[src/rtl/ml555_cfg_pkg.sv]
// rtl/ml555_cfg_pkg.sv - shared types, constants and helpers for the ML555 configuration sequencer
package ml555_cfg_pkg;

  typedef enum logic [2:0] {
    ST_CLK_MR     = 3'd0,
    ST_PROG       = 3'd1,
    ST_WAIT_INIT  = 3'd2,
    ST_LOAD       = 3'd3,
    ST_CONFIGURED = 3'd4,
    ST_FAILED     = 3'd5
  } cfg_state_e;

  localparam logic [2:0] ICS_FSEL_100M = 3'b100;
  localparam logic [2:0] ICS_FSEL_125M = 3'b010;
  localparam logic [2:0] ICS_FSEL_250M = 3'b000;

  // Smallest r with 2**r >= value; used to size counters as clog2(limit+1).
  function automatic int clog2(input int value);
    int r;
    r = 0;
    for (int i = 0; i < 31; i++) begin
      if ((1 << i) < value) r = i + 1;
    end
    return r;
  endfunction

endpackage

[src/rtl/ml555_debounce.sv]
// rtl/ml555_debounce.sv - pushbutton synchroniser and debouncer with falling-edge pulse
module ml555_debounce
  import ml555_cfg_pkg::*;
#(
  parameter int CYCLES = 16
) (
  input  logic clk_i,
  input  logic rst_ni,
  input  logic raw_i,
  output logic level_o,
  output logic fall_o
);

  localparam int CW = (clog2(CYCLES + 1) > 0) ? clog2(CYCLES + 1) : 1;

  logic [1:0]    sync_q;
  logic          level_q;
  logic          fall_q;
  logic [CW-1:0] cnt_q;

  // Synchronise the raw input, then only move the level after CYCLES stable differing samples.
  always_ff @(posedge clk_i) begin
    if (!rst_ni) begin
      sync_q  <= 2'b11;
      level_q <= 1'b1;
      fall_q  <= 1'b0;
      cnt_q   <= '0;
    end else begin
      sync_q <= {sync_q[0], raw_i};
      fall_q <= 1'b0;
      if (sync_q[1] == level_q) begin
        cnt_q <= '0;
      end else if (cnt_q >= CW'(CYCLES - 1)) begin
        level_q <= sync_q[1];
        fall_q  <= ~sync_q[1];
        cnt_q   <= '0;
      end else begin
        cnt_q <= cnt_q + CW'(1);
      end
    end
  end

  assign level_o = level_q;
  assign fall_o  = fall_q;

endmodule

[src/rtl/ml555_cfg_sequencer.sv]
// rtl/ml555_cfg_sequencer.sv - ML555 Platform Flash SelectMAP configuration sequencer
module ml555_cfg_sequencer
  import ml555_cfg_pkg::*;
#(
  parameter int         NUM_FLASH         = 2,
  parameter int         REV_W             = 1,
  parameter int         FLASH_W           = 1,
  parameter int         DEBOUNCE_CYCLES   = 16,
  parameter int         PROG_PULSE_CYCLES = 8,
  parameter int         MR_CYCLES         = 4,
  parameter int         DONE_TIMEOUT      = 1024,
  parameter int         MAX_RETRIES       = 2,
  parameter int         FALLBACK_IMAGE    = 0,
  parameter logic [2:0] ICS_FSEL_DEFAULT  = 3'b010,
  localparam int        IMG_W             = FLASH_W + REV_W
) (
  input  logic                 CLK,
  input  logic                 RST_B,
  input  logic [IMG_W-1:0]     IMAGE_SEL,
  input  logic                 MAN_AUTO,
  input  logic                 PROG_SW_B,
  input  logic                 INIT_B,
  input  logic                 FPGA_DONE,
  input  logic                 FPGA_BUSY_B,
  input  logic [2:0]           ICS_FSEL_REQ,
  output logic                 PROG_B,
  output logic                 FLASH_CF_B,
  output logic [REV_W-1:0]     FLASH_SEL,
  output logic [NUM_FLASH-1:0] FLASH_CE_B,
  output logic                 FLASH_OE_RESET_B,
  output logic                 BUSY_TO_FLASH_B,
  output logic                 FPGA_CS_B,
  output logic                 FPGA_RDWR_B,
  output logic [2:0]           ICS_FSEL,
  output logic                 ICS_MR,
  output logic                 ICS_OEA,
  output logic [2:0]           CFG_STATE,
  output logic                 CFG_ERROR,
  output logic [IMG_W-1:0]     ACTIVE_IMAGE
);

  // One shared phase timer, wide enough for the longest of the three timed phases.
  localparam int TMAX_A = (PROG_PULSE_CYCLES > MR_CYCLES) ? PROG_PULSE_CYCLES : MR_CYCLES;
  localparam int TMAX   = (DONE_TIMEOUT > TMAX_A) ? DONE_TIMEOUT : TMAX_A;
  localparam int TW     = clog2(TMAX + 1);
  localparam int RW     = (clog2(MAX_RETRIES + 1) > 0) ? clog2(MAX_RETRIES + 1) : 1;

  cfg_state_e     state_q, state_d;
  logic [TW-1:0]  cnt_q, cnt_d;
  logic [RW-1:0]  retry_q, retry_d;
  logic [IMG_W-1:0] img_q, img_d;
  logic [2:0]     fsel_q, fsel_d;
  logic           err_q, err_d;
  logic           done_prev_q;

  logic           btn_level;
  logic           btn_fall;
  logic           btn_press;
  logic           load_fail;
  logic           ce_en;
  logic [IMG_W-1:0] sel_img;

  ml555_debounce #(
    .CYCLES (DEBOUNCE_CYCLES)
  ) u_debounce (
    .clk_i   (CLK),
    .rst_ni  (RST_B),
    .raw_i   (PROG_SW_B),
    .level_o (btn_level),
    .fall_o  (btn_fall)
  );

  // The pulse and the freshly-low level arrive together; requiring both rejects a stray pulse.
  assign btn_press = btn_fall & ~btn_level;
  assign load_fail = ~INIT_B | (cnt_q >= TW'(DONE_TIMEOUT - 1));

  // Image to latch from the jumpers; MAN_AUTO pins the revision field to zero.
  always_comb begin
    sel_img = IMAGE_SEL;
    if (MAN_AUTO) sel_img[REV_W-1:0] = '0;
  end

  // Sequencer next-state: phase timing, retry/fallback decisions, button and clock-change overrides.
  always_comb begin
    state_d = state_q;
    cnt_d   = (cnt_q != '1) ? cnt_q + TW'(1) : cnt_q;
    retry_d = retry_q;
    img_d   = img_q;
    fsel_d  = fsel_q;
    err_d   = err_q;

    unique case (state_q)
      ST_CLK_MR: begin
        if (cnt_q >= TW'(MR_CYCLES - 1)) begin
          state_d = ST_PROG;
          cnt_d   = '0;
          img_d   = sel_img;
          retry_d = '0;
        end
      end
      ST_PROG: begin
        if (cnt_q >= TW'(PROG_PULSE_CYCLES - 1)) begin
          state_d = ST_WAIT_INIT;
          cnt_d   = '0;
        end
      end
      ST_WAIT_INIT: begin
        if (INIT_B) begin
          state_d = ST_LOAD;
          cnt_d   = '0;
        end
      end
      ST_LOAD: begin
        if (FPGA_DONE) begin
          state_d = ST_CONFIGURED;
        end else if (load_fail) begin
          cnt_d = '0;
          if (retry_q < RW'(MAX_RETRIES)) begin
            retry_d = retry_q + RW'(1);
            state_d = ST_PROG;
          end else if (img_q != IMG_W'(FALLBACK_IMAGE)) begin
            img_d   = IMG_W'(FALLBACK_IMAGE);
            retry_d = RW'(MAX_RETRIES);
            state_d = ST_PROG;
          end else begin
            state_d = ST_FAILED;
            err_d   = 1'b1;
          end
        end
      end
      ST_CONFIGURED: begin
        if (done_prev_q && !FPGA_DONE) begin
          state_d = ST_WAIT_INIT;
          cnt_d   = '0;
        end
      end
      ST_FAILED: begin
        state_d = ST_FAILED;
      end
      default: begin
        state_d = ST_CLK_MR;
        cnt_d   = '0;
      end
    endcase

    // A button press restarts configuration from any settled or active state except clock reset.
    if (btn_press && state_q != ST_CLK_MR) begin
      state_d = ST_PROG;
      cnt_d   = '0;
      img_d   = sel_img;
      retry_d = '0;
      err_d   = 1'b0;
    end else if ((state_q == ST_CONFIGURED || state_q == ST_FAILED) && ICS_FSEL_REQ != fsel_q) begin
      fsel_d  = ICS_FSEL_REQ;
      state_d = ST_CLK_MR;
      cnt_d   = '0;
    end
  end

  // Sequencer state registers with synchronous active-low reset.
  always_ff @(posedge CLK) begin
    if (!RST_B) begin
      state_q     <= ST_CLK_MR;
      cnt_q       <= '0;
      retry_q     <= '0;
      img_q       <= '0;
      fsel_q      <= ICS_FSEL_DEFAULT;
      err_q       <= 1'b0;
      done_prev_q <= 1'b0;
    end else begin
      state_q     <= state_d;
      cnt_q       <= cnt_d;
      retry_q     <= retry_d;
      img_q       <= img_d;
      fsel_q      <= fsel_d;
      err_q       <= err_d;
      done_prev_q <= FPGA_DONE;
    end
  end

  assign ce_en = (state_q == ST_PROG) || (state_q == ST_WAIT_INIT) || (state_q == ST_LOAD);

  // Only the flash holding the active image is enabled, and only while a load is in progress.
  always_comb begin
    FLASH_CE_B = '1;
    if (ce_en) FLASH_CE_B[img_q[IMG_W-1 -: FLASH_W]] = 1'b0;
  end

  assign PROG_B           = (state_q != ST_PROG);
  assign FLASH_CF_B       = PROG_B;
  assign FLASH_SEL        = img_q[REV_W-1:0];
  assign FLASH_OE_RESET_B = INIT_B;
  assign BUSY_TO_FLASH_B  = FPGA_BUSY_B;
  assign FPGA_CS_B        = 1'b0;
  assign FPGA_RDWR_B      = 1'b0;
  assign ICS_FSEL         = fsel_q;
  assign ICS_MR           = (state_q == ST_CLK_MR);
  assign ICS_OEA          = (state_q != ST_CLK_MR);
  assign CFG_STATE        = state_q;
  assign CFG_ERROR        = err_q;
  assign ACTIVE_IMAGE     = img_q;

endmodule
[config.mk]
export PLATFORM = ihp-sg13g2
export DESIGN_NAME = ml555_cfg_sequencer
export DESIGN_NICKNAME = d
export VERILOG_FILES = /design/src/rtl/ml555_cfg_pkg.sv /design/src/rtl/ml555_debounce.sv /design/src/rtl/ml555_cfg_sequencer.sv
export SDC_FILE = /design/constraint.sdc
export NUM_CORES = 1
export LEC_CHECK = 0
export BUFFER_PORTS_ARGS = -buffer_cell sg13g2_buf_2
export CAP_MARGIN = 15
export CORE_UTILIZATION = 50
export CTS_BUF_LIST = sg13g2_buf_16
export DETAILED_ROUTE_END_ITERATION = 7
export GPL_TIMING_DRIVEN = 0
export PLACE_DENSITY_LB_ADDON = 0.25
export SLEW_MARGIN = 20
export SYNTH_ARGS = -nofsm -noshare
export SYNTH_HDL_FRONTEND = slang
export SYNTH_SLANG_ARGS = --single-unit
[constraint.sdc]
create_clock -name CLK -period 2.1 [get_ports CLK]
set_input_delay 0.42 -clock CLK [delete_from_list [all_inputs] [get_ports CLK]]
set_output_delay 0.42 -clock CLK [all_outputs]
set_load 0.03 [all_outputs]
==> flow_summary.json <==
{
  "critPathRequiredTime_ps": 2140,
  "grt_util_all_layers_pct": 6.07,
  "cts_setup_buffers": 0,
  "avgSynthCellArea_um2": 15.8,
  "worst_hold_path_type": "register to register",
  "setup_tns_ps": 0,
  "synth_top_area_cell": "dfrbpq_1",
  "diodes": 0,
  "peakVddDrop_v": 0.00437,
  "hpwl_mm": 4.20,
  "place_congestion": 0.498,
  "max_freq_mhz": 650,
  "tap_cells": 0,
  "die_area_um2": 13400,
  "antenna_found_initial": 0,
  "metal3_length_mm": 2.35,
  "fill_cells": 332,
  "root_buffer": "buf_16",
  "start_util_pct": 51.1,
  "drv_fanout": 0,
  "dr_wl_metal4_um": 20,
  "fin_crit_ps": 1540,
  "vias": 1469,
  "fin_nets": 295,
  "drt-metal2-wl_mm": 3.05,
  "syn_to_final_growth_pct": 28.4,
  "crit_type": "register to register",
  "ys_types": 35,
  "start_kind": "register",
  "rows": 21,
  "io_pins": 32,
  "yosysWarnings": 1,
  "cts_made_buffers": 9,
  "placed_cells": 272,
  "fin_cells": 281,
  "synth_compound_area_share_pct": 12.2,
  "routed_wl_mm": 5.42,
  "grt_max_degree": 9,
  "wire_per_inst_um": 19.3,
  "clk_pin_slew_ps": 20,
  "drive_above_1_share_pct": 16.7,
  "holdBufCountCts": 0,
  "grt_pass1_vias": 1520,
  "synth_top_area_share_pct": 47.9,
  "finalPower_mw": 2.02,
  "drt_iter0_markers": 116,
  "maxCapViolations": 0,
  "cts_max_path_buffers": 2,
  "status": "finished clean",
  "end_kind": "register",
  "yosys.area_share.simple_pct": 25.9,
  "hold_viol": 0,
  "worst_pin_slew_ps": 338,
  "die_x_um": 116,
  "ant_nets": 0,
  "clock_skew_ps": 2.88,
  "die_y_um": 116,
  "postSynthCellCount": 207,
  "grt_first_pass_wirelength_mm": 9.06,
  "coreArea_um2": 6400,
  "power_density_nw_per_um2": 480,
  "path_max_fanout": 8,
  "port-buffer-count": 28,
  "synth_area_leaders": "dfrbpq_1 48%, a21oi_1 4.7%, nand2_1 4.2%, o21ai_1 3.9%, nor2_1 3.3%",
  "synthesis.area_um2": 3270,
  "relSlewSlack_pct": 86.5,
  "drv_slew": 0,
  "h-tree-depth": 3,
  "yosysSeqAreaShare_pct": 47.9,
  "setup_viol": 0,
  "remaining_drc_errors": 0,
  "synthMuxAreaShare_pct": 3.33,
  "cts_tree": "built",
  "clock-sinks": 32,
  "synthXorXnorAreaFrac_pct": 5.32,
  "layout_common_cells": "32 x dfrbpq_1, 32 x tiehi, 28 x buf_2, 19 x nand2_1, 17 x a21oi_1",
  "drt-vias-per-instance": 5.23,
  "cts_resized": 0,
  "clk-insertion-delay-late_ps": 160,
  "drt_first_pass_iters": 4,
  "synth_comb_area_leader": "simple AND/OR/NAND/NOR gates",
  "ys_seq_elements": 32,
  "finalCritPeriodShare_pct": 73.2,
  "p_leak_nw": 163,
  "grt_overflow_total": 0,
  "routed.top_layer": "Metal4",
  "cp.arrival_ps": 1570,
  "utilization_pct": 65.7,
  "rsz0062_at_grt": "false"
}
==> power by group <==
part | switching [mW] | internal [mW] | total (mW)
Clock | 0.215 | 0.620 | 0.835
Sequential | 0.0257 | 0.871 | 0.897
Combinational | 0.169 | 0.117 | 0.286
Total | 0.409 | 1.61 | 2.02
==> per-layer routing <==
layer   GRT usage (%)  vias up
Metal3           9.35        7
Metal5              0        -
Metal4         0.0351        0
Metal2           15.7      628
Metal1              -      834
==> area by class of cell <==
class,count,area (µm²),share of cell area [%]
plain buffers,11,103,2.46
clock buffers,9,408,9.71
inverters,10,56.2,1.34
multi-input cells,152,1530,36.4
flip-flops and latches,32,1570,37.3
tie cells,35,254,6.04
repair buffers,32,283,6.73
==> path summary, 6_finish.rpt <==
kind              cells past startpoint  slack [ps]                 start                    to
setup / recovery                      8         560          CFG_STATE[1]          CFG_STATE[2]
hold / removal                        1         270  u_debounce.sync_q[0]  u_debounce.sync_q[1]
setup reg to reg                      8         560          CFG_STATE[1]          CFG_STATE[2]
hold reg to reg                       1         270  u_debounce.sync_q[0]  u_debounce.sync_q[1]
==> critical path, stage by stage, from the launching register on <==
cell      delay (ps)
dfrbpq_1         180
buf_4             90
buf_1            160
inv_1            120
nand2b_1         120
o21ai_1          160
a221oi_1         290
mux2_1           230
a21oi_2           60
==> cell families (layout without fill, tap and decap cells) <==
| kind of cell | Yosys count | in the layout |
|---|---|---|
| XOR/XNOR | 12 | 12 |
| other | 2 | 35 |
| AND/OR/NAND/NOR | 94 | 94 |
| multiplexers | 6 | 6 |
| buffers and inverters | 21 | 62 |
| flip-flops | 32 | 32 |
| AO/OA/AOI/OAI | 40 | 40 |
==> through the flow <==
stage	hold slack [ps]	worst slack [ps]	cell area (µm²)
2_1_floorplan	253	634	3510
3_5_place_dp	270	574	3800
4_1_cts	277	547	4200
6_report	272	563	4200
3_3_place_gp	260	666	3770
5_1_grt	284	371	4200
==> cells in the mapped netlist, drive strengths merged <==
cell	number
or3	1
a21o	5
nand4	3
and2	5
inv	10
buf	11
nor2	16
nand2b	11
a22oi	1
nand3	11
and3	1
xor2	5
tiehi	1
dfrbpq	32
o21ai	14
nand3b	1
nand2	19
nor4	5
nor3	6
xnor2	7
nor2b	6
a221oi	2
or2	9
a21oi	18
tielo	1
mux2	6
==> registers in the layout (all words and copies together) (netlist names) <==
name and cells:
ICS_FSEL 3, CFG_STATE 3, u_debounce.cnt_q 5, cnt_q 11
u_debounce.fall_o 1, u_debounce.sync_q 2, CFG_ERROR 1, retry_q 2
ACTIVE_IMAGE 2, done_prev_q 1, u_debounce.level_o 1
Note: power is estimated with default switching activity, not from simulation.
